### src/rtl/proc_pkg.sv
// Shared opcode/state encodings and decode helpers for the 24-bit processor control path.
package proc_pkg;

   typedef enum logic [3:0] {
      OP_MULT  = 4'h0,
      OP_MULTI = 4'h1,
      OP_DIV   = 4'h3,
      OP_ADD   = 4'h4,
      OP_LDR   = 4'h5,
      OP_STR   = 4'h6,
      OP_BCND  = 4'h8,
      OP_ADDI  = 4'hF
   } opcode_t;

   typedef enum logic [3:0] {
      ST_IDLE      = 4'd0,
      ST_FETCH     = 4'd1,
      ST_DECODE    = 4'd2,
      ST_EXEC      = 4'd3,
      ST_MEM       = 4'd4,
      ST_DIV_WAIT  = 4'd5,
      ST_WB        = 4'd6,
      ST_HALT      = 4'd7,
      ST_STEP_WAIT = 4'd8
   } state_t;

   // Bit n set when opcode n takes its second operand from the immediate field.
   localparam logic [15:0] IMM_OPS = 16'h806A;

   function automatic logic is_legal(input logic [3:0] op);
      case (op)
         OP_MULT, OP_MULTI, OP_DIV, OP_ADD,
         OP_LDR, OP_STR, OP_BCND, OP_ADDI: return 1'b1;
         default:                          return 1'b0;
      endcase
   endfunction

endpackage

### src/rtl/btn_edge_sync.sv
// Two-flop synchroniser plus rising-edge detector for a raw push-button.
// pulse is registered: high for one cycle, three clocks after the button rises.
module btn_edge_sync (
   input  logic clk,
   input  logic rst,
   input  logic btn,
   output logic pulse
);
   // sync[1:0] is the synchroniser, sync[2] the previous synchronised value.
   logic [2:0] sync;

   always_ff @(posedge clk or negedge rst) begin
      if (!rst) begin
         sync  <= '0;
         pulse <= 1'b0;
      end else begin
         sync  <= {sync[1:0], btn};
         pulse <= sync[1] & ~sync[2];
      end
   end

endmodule

### src/rtl/proc_sequencer.sv
// Multi-cycle sequencer: owns pc/ir and steps each instruction through FETCH..WB with registered strobes.
// Define SEQ_STEP_EN to park in STEP_WAIT after every instruction until a btn[1] edge.
module proc_sequencer
   import proc_pkg::*;
#(
   parameter logic [15:0] LAST_PC     = 16'hFFFF,
   parameter int          DIV_TIMEOUT = 64
) (
   input  logic        clk,
   input  logic        rst,
   input  logic [3:0]  btn,
   input  logic [23:0] inst,
   input  logic        br_taken,
   input  logic        div_done,
   output logic [15:0] pc,
   output logic [23:0] ir,
   output logic [3:0]  alu_op,
   output logic        imm_sel,
   output logic        div_start,
   output logic        rf_we,
   output logic        mem_re,
   output logic        mem_we,
   output logic        data_en,
   output logic        busy,
   output logic        halted,
   output logic        fault
);
   localparam int DCW = $clog2(DIV_TIMEOUT + 1);

   state_t         state;
   state_t         state_nxt;
   logic [3:0]     op;
   logic [15:0]    pc_nxt;
   logic [DCW-1:0] div_cnt;
   logic           run_pulse;
   logic           complete;
   logic           fault_set;

   assign op      = ir[23:20];
   assign alu_op  = op;
   assign imm_sel = IMM_OPS[op];

   btn_edge_sync u_run_sync (
      .clk   (clk),
      .rst   (rst),
      .btn   (btn[0]),
      .pulse (run_pulse)
   );

`ifdef SEQ_STEP_EN
   logic step_pulse;
   logic unused_btn;

   btn_edge_sync u_step_sync (
      .clk   (clk),
      .rst   (rst),
      .btn   (btn[1]),
      .pulse (step_pulse)
   );
   assign unused_btn = ^btn[3:2];
`else
   logic unused_btn;
   assign unused_btn = ^btn[3:1];
`endif

   always_comb begin
      state_nxt = state;
      pc_nxt    = pc;
      complete  = 1'b0;
      fault_set = 1'b0;
      case (state)
         ST_IDLE:   if (run_pulse) state_nxt = ST_FETCH;
         ST_FETCH:  state_nxt = ST_DECODE;
         ST_DECODE: begin
            if (!is_legal(op)) begin
               fault_set = 1'b1;
               state_nxt = ST_HALT;
            end else if (op == OP_DIV) begin
               state_nxt = ST_DIV_WAIT;
            end else begin
               state_nxt = ST_EXEC;
            end
         end
         ST_EXEC: begin
            if (op == OP_BCND)                     complete  = 1'b1;
            else if (op == OP_LDR || op == OP_STR) state_nxt = ST_MEM;
            else                                   state_nxt = ST_WB;
         end
         ST_MEM: begin
            if (op == OP_STR) complete  = 1'b1;
            else              state_nxt = ST_WB;
         end
         ST_DIV_WAIT: begin
            // A completion arriving on the final allowed cycle still wins over the timeout.
            if (div_done) begin
               state_nxt = ST_WB;
            end else if (div_cnt == DCW'(DIV_TIMEOUT - 1)) begin
               fault_set = 1'b1;
               state_nxt = ST_HALT;
            end
         end
         ST_WB:   complete  = 1'b1;
         ST_HALT: state_nxt = ST_HALT;
`ifdef SEQ_STEP_EN
         ST_STEP_WAIT: if (step_pulse) state_nxt = ST_FETCH;
`endif
         default: state_nxt = ST_HALT;
      endcase

      if (complete) begin
         if (pc == LAST_PC) begin
            state_nxt = ST_HALT;
         end else begin
            // Only BCND completes out of EXEC, so br_taken is never looked at elsewhere.
            pc_nxt = (op == OP_BCND && br_taken) ? {8'h00, ir[7:0]} : pc + 16'd1;
`ifdef SEQ_STEP_EN
            state_nxt = ST_STEP_WAIT;
`else
            state_nxt = ST_FETCH;
`endif
         end
      end
   end

   // Strobes are registered from the next state so each one lines up with the state it belongs to.
   always_ff @(posedge clk or negedge rst) begin
      if (!rst) begin
         state     <= ST_IDLE;
         pc        <= '0;
         ir        <= '0;
         div_cnt   <= '0;
         fault     <= 1'b0;
         div_start <= 1'b0;
         rf_we     <= 1'b0;
         mem_re    <= 1'b0;
         mem_we    <= 1'b0;
         data_en   <= 1'b0;
         busy      <= 1'b0;
         halted    <= 1'b0;
      end else begin
         state     <= state_nxt;
         pc        <= pc_nxt;
         if (state == ST_FETCH) ir <= inst;
         div_cnt   <= (state == ST_DIV_WAIT) ? div_cnt + DCW'(1) : '0;
         fault     <= fault | fault_set;
         div_start <= (state == ST_DECODE) && (state_nxt == ST_DIV_WAIT);
         rf_we     <= (state_nxt == ST_WB);
         mem_re    <= (state_nxt == ST_MEM) && (op == OP_LDR);
         mem_we    <= (state_nxt == ST_MEM) && (op == OP_STR);
         data_en   <= (state_nxt == ST_MEM) && (op == OP_STR);
         busy      <= !(state_nxt inside {ST_IDLE, ST_HALT, ST_STEP_WAIT});
         halted    <= (state_nxt == ST_HALT);
      end
   end

endmodule

### config.mk
export PLATFORM = ihp-sg13g2
export DESIGN_NAME = proc_sequencer
export DESIGN_NICKNAME = d
export VERILOG_FILES = /design/src/rtl/proc_pkg.sv /design/src/rtl/btn_edge_sync.sv /design/src/rtl/proc_sequencer.sv
export SDC_FILE = /design/constraint.sdc
export NUM_CORES = 1
export LEC_CHECK = 0
export BUFFER_PORTS_ARGS = -buffer_cell sg13g2_buf_2
export CAP_MARGIN = 20
export CORE_ASPECT_RATIO = 0.6
export CORE_MARGIN = 30
export CORE_UTILIZATION = 48
export CTS_CLUSTER_SIZE = 5
export DETAILED_ROUTE_END_ITERATION = 16
export HOLD_SLACK_MARGIN = 0.03
export PLACE_DENSITY_LB_ADDON = 0.2
export SLEW_MARGIN = 10
export SYNTH_ARGS = -nofsm -noshare
export SYNTH_HDL_FRONTEND = slang
export SYNTH_HIERARCHICAL = 1
export SYNTH_SLANG_ARGS = --single-unit
### constraint.sdc
create_clock -name clk -period 1.2 [get_ports clk]
set_input_delay 0.12 -clock clk [delete_from_list [all_inputs] [get_ports clk]]
set_output_delay 0.12 -clock clk [all_outputs]
set_load 0.1 [all_outputs]
Yosys cells after proc, flatten, opt, wreduce, memory -nomap -nowiden
Memory sizes are Yosys's and may differ from the RTL's.
Index checks and enable logic that the tools add are counted.

word-level totals
  RAM bits = 0
  latch bits = 0
  flip-flop bits (word level) = 62
  memory bits (read-only) = 32
  memories = 2
  word-level logic and storage cells = 71
  output and inout bits = 53

memories
  memory           words  width  rd ports  clocked after Yosys merged registers in  write ports  line                  source
  (no name shown)  16     1      1         0                                        0            proc_sequencer.sv:41  assign imm_sel = IMM_OPS[op];
  (no name shown)  16     1      1         0                                        0            proc_pkg.sv:31        case (op)

cells by class
  multiplexer cells = 22
  multiply operators = 0
  $add $sub $neg = 2
  bitwise logic cells = 4
  eq/ne operators = 17
  shifts and indexed selects = 0
  $lt $le $gt $ge = 1
  reduce and logical (&&, ||, !) cells = 10
  divide/modulo/power cells = 0

operators with widths
  kind                                                  number
  equality test 4 x 3 -> 1 bit (second input constant)  9
  case mux 4 bit (7 select lines)                       1
  2-to-1 mux 4 bit                                      6
  adder 16 x 1 -> 16 bit (second input constant)        1
  equality test 16 bit (second input constant)          1
  2-to-1 mux 16 bit                                     1
  equality test 4 x 2 -> 1 bit (second input constant)  3
  2-to-1 mux 3 bit                                      3
  equality test 4 bit (second input constant)           2
  logical NOT 4 bit                                     2
  adder 7 x 1 -> 7 bit (second input constant)          1
  equality test 7 x 6 -> 1 bit (second input constant)  1
  2-to-1 mux 1 bit                                      7
  2-to-1 mux 7 bit                                      1
  < comparator 4 x 5 -> 1 bit (second input constant)   1
  equality test 4 x 1 -> 1 bit (second input constant)  1
  logical AND 1 bit                                     4
  case mux 1 bit (3 select lines)                       1
  nonzero test 3 bit                                    1
  2-to-1 mux 2 bit                                      1
  NOT 1 bit                                             2
  case mux 1 bit (2 select lines)                       1
  AND reduction 2 bit                                   1
  AND 1 bit                                             1
  3 further kinds                                       3

Logic depth before layout (Yosys ltp)
Gate-level depths: netlist (run 1).

  depth after elaboration = 9
  depth in mapped cells = 9
  depth with buffers taken out = 6

Modules after synthesis
Netlist (run 1), hierarchy kept.

by module, submodules not included
  module          times used  seq. area each (um^2)  cells each  area an instance (um^2)
  proc_sequencer  1           2,792.4                272         5,029.3
  btn_edge_sync   1           196.0                  5           208.7

Worst setup path before layout (run 1)
Ideal clock, no wire load.

  path kind = reg-to-output
  from = register ir[20]
  to = output port imm_sel
  data arrival time = 1.529 ns
  setup slack = -0.449 ns
  buffers on the path = 0
  stages on the path, launching flop included = 3
  path through = dfrbpq_1 nand2b_1 o21ai_1

between the ends
  cells in the longest elaborated chain, start to end = 2

ends and longest elaborated chain
  what                                    line                   source
  from (decl)                             proc_sequencer.sv:16   output logic [23:0] ir,
  from (signal assigned)                  proc_sequencer.sv:143  if (state == ST_FETCH) ir <= inst;
  memory (16 x 1 bit)                     --
  2-to-1 mux 1 bit (implied by the code)  proc_sequencer.sv:41
  to (decl)                               proc_sequencer.sv:18   output logic imm_sel,

Every way passes these cells. The select of a mux whose other input is x is not followed.

Worst setup path after layout (run 1)
  from = register ir[20]
  to = register pc[12]

between the ends
  cells in the longest elaborated chain, start to end = 4

ends and longest elaborated chain
  what                                                                        line                                                               source
  equality test 4 x 3 -> 1 bit / equality test 4 bit (equally long branches)  proc_sequencer.sv:90, proc_sequencer.sv:85, proc_sequencer.sv:115
  2-to-1 mux 1 bit (on tied branches)                                         proc_sequencer.sv:90, proc_sequencer.sv:85
  case mux 1 bit (3 select lines)                                             proc_sequencer.sv:71                                               case (state)
  AND reduction 2 bit (no source line)                                        --
  to (signal assigned)                                                        proc_sequencer.sv:142                                              pc <= pc_nxt;
  to (decl)                                                                   proc_sequencer.sv:15                                               output logic [15:0] pc,

Parallel ways exist; a longest one is shown, timed or not.
A chain may end at the register's enable or synchronous reset.

==> results by group, run 1 <==
Status
  – Run status: finished with violations
  – Violated checks: max-fanout violations, negative setup slack

Global routing
  – First-pass GRT wire length: 18,300 microns
  – GRT Total Usage: 0.0598
  – Vias in the first global route: 2,771
  – Initial antenna violation count: 0
  – Gr ovfl total: 0
  – Largest net degree at the start of global routing: 17

Setup path
  – CP Class: reg2reg
  – Worst-path fanout max: 7
  – CP Capture Type: flop
  – Critical Path RT: 1.41 ns
  – CP Launch Type: flop
  – Crit path arrival time: 1.42 ns

Pwr
  – Sequential power share: 0.362
  – Comb pwr share: 0.482
  – Total power: 11.1 mW
  – Pwr/cell area: 1470 nW/um^2
  – Internal: ~6.5 mW
  – P_sw: between 4 and 5 mW
  – Clk pwr share: 0.156
  – Peak VDD IR: 21.8 mV
  – Leak: 259 nW
  – Switching portion of total power: 0.415

Place
  – Area post-placement: around 6400 sq um
  – HPWL after detailed placement: ~8900 microns
  – I/O Buffers: 81
  – Gpl congestion: 0.526

Cells and area
  – Layout Nets: 495
  – Ratio of cells with drive above 1 in the final layout: 0.328
  – Multi-input logic area: 2090 sq um
  – Post-Layout Inst Area: ~7600 sq um
  – Most frequent cells in the layout: 86 x buf_2, 73 x buf_1, 50 x dfrbpq_1
  – Filler instances: roughly 470
  – Sequential cell area: ~3000 sq um
  – Commonest non-fill, non-tap cell in the layout: buf_2
  – Area delta synth->final: 44.5%
  – Diodes inserted: 0

STA
  – Fin. Hold Viols: 0
  – Worst setup margin: -0.00777 ns
  – Fmax: 0.828 GHz
  – Worst Clk Skew: 0.00470 ns
  – Slew HR: 0.907
  – Max-fanout violation count: 1
  – Setup violations, final: 7
  – Setup TNS: -0.0335 ns
  – RSZ-0062 raised after global routing: yes
  – Final Cycle Share: 1.01
  – Worst slew pin tran: 0.234 ns
  – WHS: 0.119 ns
  – Slew Limit Fails: 0
  – Final Critical Period: 1.21 ns

Synthesis
  – Number of synthesized register bits: 61
  – Synth warnings: 4
  – Syn_nets: 309
  – Unique masters post-synth: 34
  – Post-Syn Area per Cell: between 15 and 20 sq um
  – Post-Synthesis Cells: 277
  – Synthesized area: 5240 sq um
  – Sequential share of the synthesized area: 0.571

Run
  – Max-cap check violation count: 0

Clock network
  – Clock slew seen by the registers of the worst setup and hold paths: around 0.03 ns
  – CTS Buf Count: 17
  – Maximum root-to-sink buffer count: 2
  – H-tree Lvls: 4
  – Clock Latency Late Sink: 0.33 ns
  – CTS tree: done
  – CTS root buffer: buf_4
  – Clock sink count: 61

Detailed routing
  – Post-route ant nets: 0
  – DRT Wirelength: 12,300 microns
  – Detailed Route Iter0 Violations: between 150 and 200
  – DR vias/cell: 5.37
  – Initial DRT Pass Iterations: 4
  – DR vias: 2,555
  – DRC errors left: 0
  – Routed length per instance: 25.8 microns

Die
  – Die height: 141 microns
  – Num rows: 21
  – Starting Density: 0.491
  – DIE AREA: around 27,000 sq um
  – Core ar.: about 11,000 sq um
  – Tap Count: 0
  – Chip Width: slightly below 200 microns
  – Num ports: 85

Worst hold path
  – Type of the worst min-delay path: in2async
==> synth_stat cells <==
| cell type | n | area, sq um |
|---|---|---|
| nor4_1 | 2 | 21.8 |
| and2_2 | 3 | 32.7 |
| and4_1 | 2 | 29.0 |
| nor2b_2 | 1 | 12.7 |
| and2_1 | 8 | 72.6 |
| buf_4 | 2 | 29.0 |
| nor2b_1 | 3 | 27.2 |
| xnor2_1 | 3 | 43.5 |
| a21oi_1 | 15 | 136 |
| nand3b_1 | 4 | 50.8 |
| buf_1 | 10 | 72.6 |
| a21o_1 | 3 | 38.1 |
| xor2_1 | 2 | 29.0 |
| o21ai_1 | 36 | 327 |
| a22oi_1 | 6 | 65.1 |
| or2_1 | 1 | 9.07 |
| dfrbpq_1 | 61 | 2990 |
| inv_1 | 13 | 70.8 |
| buf_2 | 2 | 18.1 |
| nand2b_1 | 10 | 90.7 |
| nand2b_2 | 1 | 14.5 |
| nand4_1 | 7 | 76.2 |
| nand3_1 | 11 | 99.8 |
| and3_2 | 2 | 25.4 |
| mux2_1 | 25 | 454 |
| and3_1 | 1 | 12.7 |
| or4_1 | 1 | 14.5 |
| a21oi_2 | 1 | 14.5 |
| nor3_1 | 1 | 9.07 |
| nor2_1 | 22 | 160 |
| nand2_1 | 12 | 87.1 |
| a21o_2 | 1 | 14.5 |
| buf_8 | 3 | 70.8 |
| nand2_2 | 2 | 21.8 |
==> kinds of logic (layout without fill, tap and decap cells) <==
| family | count (synthesis) | in the layout | share of synthesized area |
|---|---|---|---|
| xor+xnor | 5 | 5 | 0.0139 |
| compound gates | 62 | 62 | 0.114 |
| simple gates | 94 | 94 | 0.166 |
| mux | 25 | 25 | 0.0866 |
| buf+inv | 30 | 229 | 0.0499 |
| flops | 61 | 61 | 0.571 |
==> state kept, by name, indices dropped and copies added (netlist names), 3 cells and up <==
signal and flops:
div_cnt 7, ir 24, pc 16, state 3, u_run_sync/sync 3
==> path summary, 6_finish.rpt <==
check / from / endpoint / slack [ns] / cells after the start
worst max-delay path: ir[20]$_DFFE_PN0P_ / pc[12]$_DFFE_PN0P_ / -0.008 / 8
worst min-delay path: rst / u_run_sync/sync[1]$_DFF_PN0_ / 0.12 / 2
worst max register to register: ir[20]$_DFFE_PN0P_ / pc[12]$_DFFE_PN0P_ / -0.008 / 8
worst min register to register: u_run_sync/sync[0]$_DFF_PN0_ / u_run_sync/sync[1]$_DFF_PN0_ / 0.19 / 0
max in group asynchronous: rst / ir[22]$_DFFE_PN0P_ / 0.81 / 3
min in group clk: div_done / fault$_DFF_PN0_ / 0.17 / 6
==> layer usage <==
| layer | routed length [microns] | track usage | up-vias |
|---|---|---|---|
| Metal5 | 0 | 0 | - |
| Metal4 | 126 | 0 | 0 |
| Metal3 | 5420 | 0.100 | 25 |
| Metal2 | 6720 | 0.145 | 1135 |
| Metal1 | - | - | 1395 |
==> stage by stage <==
step	utilization	cells	worst slack (ns)
finish	0.710	476	-0.00777
global route	0.710	476	-0.0862
CTS	0.693	464	-0.0180
detailed placement	0.596	401	0.0129
global placement	0.596	401	0.0331
floorplan	-	277	-0.270
==> critical path, cell delays in order, from the launching register on <==
cell and delay [ns]:
dfrbpq_2 0.19, nand2b_2 0.12, nor3_2 0.10, a22oi_1 0.15, buf_1 0.11, a21o_2 0.17
buf_8 0.10, o21ai_1 0.09, o21ai_1 0.05
==> repair_timing <==
item | 4_1_cts | 5_1_grt
endpoints found under the hold margin | 25 | 0
hold buffers | 25 | 0
setup buffers | 7 | 12
setup endpoints to repair | 3 | 20
gates resized for setup | 9 | 15
pin swaps | 5 | 13
==> power groups by stage <==
stage | clock network [mW] | logic (mW) | registers, mW
5_1_grt | 1.85 | 5.65 | 4.08
6_report | 1.73 | 5.36 | 4.03
4_1_cts | 1.76 | 5.12 | 4.01
3_5_place_dp | 0 | 4.86 | 4.03
2_1_floorplan | 0 | 1.74 | 6.06
3_3_place_gp | 0 | 4.82 | 4.03
==> area by class of cell <==
cell class | count | area share
Clock buffer | 29 | 0.0633
Inverter | 13 | 0.00935
Clock inverter | 3 | 0.00216
Multi-Input combinational cell | 186 | 0.276
Timing Repair Buffer | 184 | 0.252
Sequential cell | 61 | 0.397
Note: power is estimated with default switching activity, not from simulation.
==> inputs of run 2 (changes only) <==
--- a/config.mk
+++ b/config.mk
@@ -13,7 +13,7 @@
 export CTS_CLUSTER_SIZE = 5
 export DETAILED_ROUTE_END_ITERATION = 16
 export HOLD_SLACK_MARGIN = 0.03
-export PLACE_DENSITY_LB_ADDON = 0.2
+export PLACE_DENSITY = 0.78
 export SLEW_MARGIN = 10
 export SYNTH_ARGS = -nofsm -noshare
 export SYNTH_HDL_FRONTEND = slang
==> run 2 against run 1 <==
Net effect:
- the flow still finishes with violations (max-fanout violations, negative setup slack)
- first-iteration DRC count fell by 8.4%
- count of clock-buffer cells in the layout decreased by 1
- power up 0.30%
- combinational power rose by 1%
==> results by group, run 2 (synthesis gave the netlist of run 1 again) <==
Setup path
  – Worst path cell trace: buf_1, nand2b_1, o21ai_1, a22oi_1, buf_4, a21oi_2, nand2_2, o21ai_1
  – CP dominant cell by count: o21ai_1
  – Worst R2R Path Depth: 8
  – CP Class: reg2reg
  – CP Capture Type: flop
  – Worst R2R End: pc[11]$_DFFE_PN0P_
  – R2R setup slack: -0.05 ns
  – Reg-to-reg startpoint: ir[23]$_DFFE_PN0P_
  – Worst-path fanout max: 6
  – Cell family with most CP delay: compound AO/OA/AOI/OAI gates
  – Critical Path RT: between 1 and 1.5 ns
  – Critical path's slowest cell: dfrbpq_2
  – Crit path arrival time: ~1.4 ns
  – CP Launch Type: flop
  – Crit-path max cell delay: 0.20 ns
  – CP Buf/Inv Count: 2

Clock network
  – CTS Buf Count: 17
  – Clock slew seen by the registers of the worst setup and hold paths: 0.03 ns
  – CTS root buffer: buf_4
  – CTS tree: done
  – Clock sink count: just over 60
  – H-tree Lvls: 4
  – Maximum root-to-sink buffer count: 2
  – Clock Latency Late Sink: 0.33 ns

Pwr
  – Total power: about 11 mW
  – Peak VDD IR: 9.19 mV
  – Pwr/cell area: 1480 nW/um^2
  – Leak: 258 nW

Place
  – HPWL after detailed placement: just under 9000 microns
  – Gpl congestion: between 0.5 and 0.6
  – Area post-placement: 6300 sq um
  – I/O Buffers: 81
  – Placed Cells: between 300 and 400
  – Pre-CTS setup slack: 0.0101 ns

Worst hold path
  – Hold Crit Depth: 5
  – Type of the worst min-delay path: in2reg
  – Worst hold start: div_done
  – WHS Endpoint: fault$_DFF_PN0_

Global routing
  – First-pass GRT wire length: 18,100 microns
  – Gr ovfl total: 0
  – GRT Total Usage: 0.0593
  – Initial antenna violation count: 0
  – Vias in the first global route: 2,741
  – Largest net degree at the start of global routing: 17

STA
  – Fmax: roughly 0.8 GHz
  – Worst slew pin tran: between 0.2 and 0.25 ns
  – Setup TNS: -0.358 ns
  – Slew HR: 0.909
  – Max-fanout violation count: 1
  – Final Critical Period: 1.25 ns
  – Worst Clk Skew: 0.00709 ns
  – Fin. Hold Viols: 0
  – Final Cycle Share: 1.04
  – RSZ-0062 raised after global routing: yes
  – Setup violations, final: 17
  – WHS: 0.113 ns
  – Worst setup margin: -0.0499 ns
  – Slew Limit Fails: 0

Detailed routing
  – DR vias: 2,619
  – Initial DRT Pass Iterations: 4
  – Post-route ant nets: 0
  – Detailed Route Iter0 Violations: 142
  – DR vias/cell: between 5 and 6
  – DRT Wirelength: roughly 12,000 microns
  – DRC errors left: 0
  – Routed length per instance: 25.7 microns

Cells and area
  – Area delta synth->final: 44.3%
  – Largest register FFs: 24
  – Post-Layout Inst Area: 7560 sq um
  – Largest regs: ir x24, pc x16, div_cnt x7
  – Fin util: 0.709
  – Ratio of cells with drive above 1 in the final layout: 0.321
  – Layout Nets: 500
  – Diodes inserted: 0
  – Most frequent cells in the layout: 88 x buf_2, 74 x buf_1, 52 x dfrbpq_1
  – Largest Register: ir
  – Final non-filler cell total: 480
  – Commonest non-fill, non-tap cell in the layout: buf_2

Status
  – Run status: finished with violations
  – Violated checks: max-fanout violations, negative setup slack

Die
  – DIE AREA: 27,500 sq um
  – Num rows: 21
  – Core ar.: 10,700 sq um
  – Die height: 141 microns
  – Chip Width: 195 microns
  – Starting Density: 0.491
  – Num ports: 85
  – Tap Count: 0

Run
  – Max-cap check violation count: 0
## run 2: worst reg2reg max path, stage by stage (launching register included)
cell and delay [ns]:
dfrbpq_2 0.20, buf_1 0.08, nand2b_1 0.08, o21ai_1 0.09, a22oi_1 0.12, buf_4 0.11
a21oi_2 0.17, nand2_2 0.16, o21ai_1 0.12
## run 2: power by group
group	internal (mW)	total [mW]	switching, mW
clock network	1.11	1.71	0.598
logic	1.68	5.42	3.74
registers	3.70	4.03	0.327
total	6.49	11.2	4.66
## run 2: repair_timing
item | CTS | global route
setup buffers | 12 | 15
hold endpoints to repair | 25 | 3
gates resized for setup | 10 | 13
setup endpoints to repair | 2 | 21
cloned | 0 | 0
hold buffers | 25 | 1
pin swaps | 3 | 12
## run 2: worst max path at each step
stage | endpoint | cells past startpoint | start | slack [ns]
after detailed placement | pc[12]$_DFFE_PN0P_ | 7 | ir[21]$_DFFE_PN0P_ | 0.01
after global routing | mem_re$_DFF_PN0_ | 8 | ir[23]$_DFFE_PN0P_ | -0.12
after floorplan | imm_sel | 3 | ir[23]$_DFFE_PN0P_ | -0.27
final | pc[11]$_DFFE_PN0P_ | 8 | ir[23]$_DFFE_PN0P_ | -0.05
after global placement | pc[12]$_DFFE_PN0P_ | 7 | ir[20]$_DFFE_PN0P_ | 0.03
after CTS | imm_sel | 5 | ir[23]$_DFFE_PN0P_ | -0.009
## run 2: cell type report
| type | instances | area [sq um] |
|---|---|---|
| Multi-Input combinational cell | 186 | 2070 |
| Sequential cell | 61 | 3000 |
| Clock inverter | 3 | 16.3 |
| Clock buffer | 28 | 472 |
| Inverter | 13 | 70.8 |
| Fill cell | 477 | 3110 |
| Timing Repair Buffer | 189 | 1930 |
## run 2: per-layer routing
layer / track usage / vias up / wire length (microns)
Metal5: 0 / - / 0
Metal4: 0.00212 / 0 / 240
Metal3: 0.101 / 43 / 5610
Metal2: 0.140 / 1168 / 6500
Metal1: - / 1408 / -
==> inputs of run 3 (changes only) <==
==> constraint.sdc (replaced) <==
create_clock -name clk -period 1.2 [get_ports clk]
set_input_delay 0.12 -clock clk [delete_from_list [all_inputs] [get_ports clk]]
set_output_delay 0.12 -clock clk [all_outputs]
set_load 0.02 [all_outputs]
==> run 3 against run 2 <==
Net effect:
- the flow still finishes with violations (max-fanout violations, negative setup slack)
- count of clock-buffer cells in the layout decreased by 2
- cell count decreased by 2.9%
- non-clock buffer count decreased by 12
- hold slack got worse by 0.062 ns
- routed wire length decreased by 0.17%
- first-iteration DRC count increased by 45%
- sequential cell count unchanged
- via count decreased by 1.8%
- utilization decreased by 0.92 points
==> results by group, run 3 (synthesis gave the netlist of run 1 again) <==
Setup path
  – Worst R2R Path Depth: 6
  – R2R setup slack: -0.03 ns
  – Setup crit end: data_en$_DFF_PN0_
  – CP Launch Type: flop
  – Critical Path RT: about 1.4 ns
  – CP Buf/Inv Count: 0
  – Crit. Startpoint: ir[23]$_DFFE_PN0P_
  – Cell family with most CP delay: simple AND/OR/NAND/NOR gates
  – Crit-path max cell delay: 0.25 ns
  – Critical path's slowest cell: a22oi_1
  – CP Class: reg2reg
  – Crit path arrival time: around 1.4 ns
  – CP Capture Type: flop
  – Crit path depth: 6
  – Worst path cell trace: nand2b_1, o21ai_1, a22oi_1, nand3_1, nand2b_2, nor4_2
  – Worst-path fanout max: 6
  – Reg-to-reg startpoint: ir[23]$_DFFE_PN0P_
  – Worst R2R End: data_en$_DFF_PN0_

STA
  – Setup violations, final: 16
  – Fin. Hold Viols: 0
  – Worst setup margin: -0.0324 ns
  – Final Cycle Share: 1.03
  – Worst slew pin tran: between 0.2 and 0.3 ns
  – Fmax: 0.811 GHz
  – Slew HR: 0.883
  – Max-fanout violation count: 1
  – Worst Clk Skew: ~0.0049 ns
  – RSZ-0062 raised after global routing: yes
  – Final Critical Period: 1.23 ns
  – Slew Limit Fails: 0

Die
  – Tap Count: 0
  – DIE AREA: 27,500 sq um
  – Num ports: 85
  – Die height: 141 microns
  – Starting Density: 0.491
  – Num rows: 21
  – Chip Width: 195 microns
  – Core ar.: 10,700 sq um

Worst hold path
  – Type of the worst min-delay path: in2async

Clock network
  – CTS tree: done
  – Maximum root-to-sink buffer count: 2
  – CTS Buf Count: 17
  – Clock slew seen by the registers of the worst setup and hold paths: 0.03 ns
  – CTS root buffer: buf_4
  – Clock Latency Late Sink: 0.33 ns
  – Clock sink count: 61
  – H-tree Lvls: 4

Status
  – Violated checks: max-fanout violations, negative setup slack
  – Run status: finished with violations

Global routing
  – Gr ovfl total: 0
  – GRT Total Usage: 0.0593
  – Largest net degree at the start of global routing: 17
  – First-pass GRT wire length: 18,200 microns
  – Vias in the first global route: 2,778
  – Initial antenna violation count: 0

Cells and area
  – Commonest non-fill, non-tap cell in the layout: buf_2
  – Diodes inserted: 0
  – Largest register FFs: 24
  – Largest regs: ir x24, pc x16, div_cnt x7
  – Area delta synth->final: 42.4%
  – Layout Nets: 488
  – Fin util: 0.699
  – Ratio of cells with drive above 1 in the final layout: 0.326
  – Most frequent cells in the layout: 90 x buf_2, 60 x buf_1, 51 x dfrbpq_1
  – Multi-input logic area: 2060 sq um
  – Largest Register: ir
  – Filler instances: 469
  – Sequential cell area: 3010 sq um
  – Post-Layout Inst Area: 7460 sq um

Detailed routing
  – Routed length per instance: 26.4 microns
  – Post-route ant nets: 0
  – DR vias/cell: 5.52
  – DRT Wirelength: around 12,000 microns
  – DR vias: 2,571
  – Initial DRT Pass Iterations: 4
  – DRC errors left: 0
  – Detailed Route Iter0 Violations: 206

Pwr
  – Leak: 266 nW
  – Peak VDD IR: 14.7 mV
  – Pwr/cell area: 1210 nW/um^2

Place
  – I/O Buffers: 81
  – HPWL after detailed placement: 8850 microns
  – Gpl congestion: 0.546
  – Area post-placement: 6320 sq um

Run
  – Max-cap check violation count: 0
==> run 3: cell types whose count changed in the layout (fill, tap and decap cells not counted), sizes merged <==
| cell | change |
|---|---|
| buf | -13 |
| dlygate4sd3 | -1 |
==> run 3: per-stage QoR <==
stage / setup TNS (ns) / std cells / worst slack [ns] / power (mW) / hold slack, ns
2_1_floorplan: -0.269 / 277 / -0.0540 / 5.74 / 0.152
3_3_place_gp: 0 / 396 / 0.0200 / 6.83 / 0.184
3_5_place_dp: -0.0545 / 396 / -0.0545 / 6.93 / 0.186
4_1_cts: 0 / 452 / 0.00154 / 8.75 / 0.0485
5_1_grt: -2.00 / 466 / -0.135 / 9.47 / 0.0392
6_report: -0.335 / 466 / -0.0324 / 9.02 / 0.0503
==> run 3: routing by layer <==
metal	share of wire	wire length [microns]	vias to the layer above	track usage
Metal1	-	-	1375	-
Metal5	0	0	-	0
Metal3	0.46	5730	53	0.102
Metal2	0.51	6320	1143	0.140
Metal4	0.022	275	0	0
==> run 3: worst reg2reg max path: stages (launching register included) <==
cell and delay, ns:
dfrbpq_2 0.21, nand2b_1 0.08, o21ai_1 0.07, a22oi_1 0.25, nand3_1 0.18, nand2b_2 0.18
nor4_2 0.12
==> run 3: area by class of cell <==
cell class,count,area share
multi-input combinational,186,0.277
timing repair buffer,177,0.247
clock inverter,3,0.00219
clock buffer,26,0.0613
inverter,13,0.00948
sequential,61,0.403
==> run 3: power breakdown <==
| part | switching, mW | internal [mW] |
|---|---|---|
| combinational | 1.71 | 1.57 |
| clock | 0.609 | 1.09 |
| sequential | 0.329 | 3.70 |
==> run 3: repair_timing <==
item / 4_1_cts / 5_1_grt
hold buffers: 25 / 0
endpoints found under the setup margin: 7 / 43
hold endpoints to repair: 25 / 0
resized for setup: 5 / 22
pin swaps: 2 / 24
gates cloned: 0 / 0
setup buffers: 2 / 14
==> run 3: worst min-delay path by stage <==
| stage | startpoint | to | cells after the start |
|---|---|---|---|
| final | rst | pc[2]$_DFFE_PN0P_ | 1 |
| after global routing | rst | pc[2]$_DFFE_PN0P_ | 1 |
| after CTS | rst | ir[9]$_DFFE_PN0P_ | 1 |
| after detailed placement | u_run_sync/sync[0]$_DFF_PN0_ | u_run_sync/sync[1]$_DFF_PN0_ | 0 |
| after global placement | u_run_sync/sync[0]$_DFF_PN0_ | u_run_sync/sync[1]$_DFF_PN0_ | 0 |
| after floorplan | btn[0] | u_run_sync/sync[0]$_DFF_PN0_ | 0 |
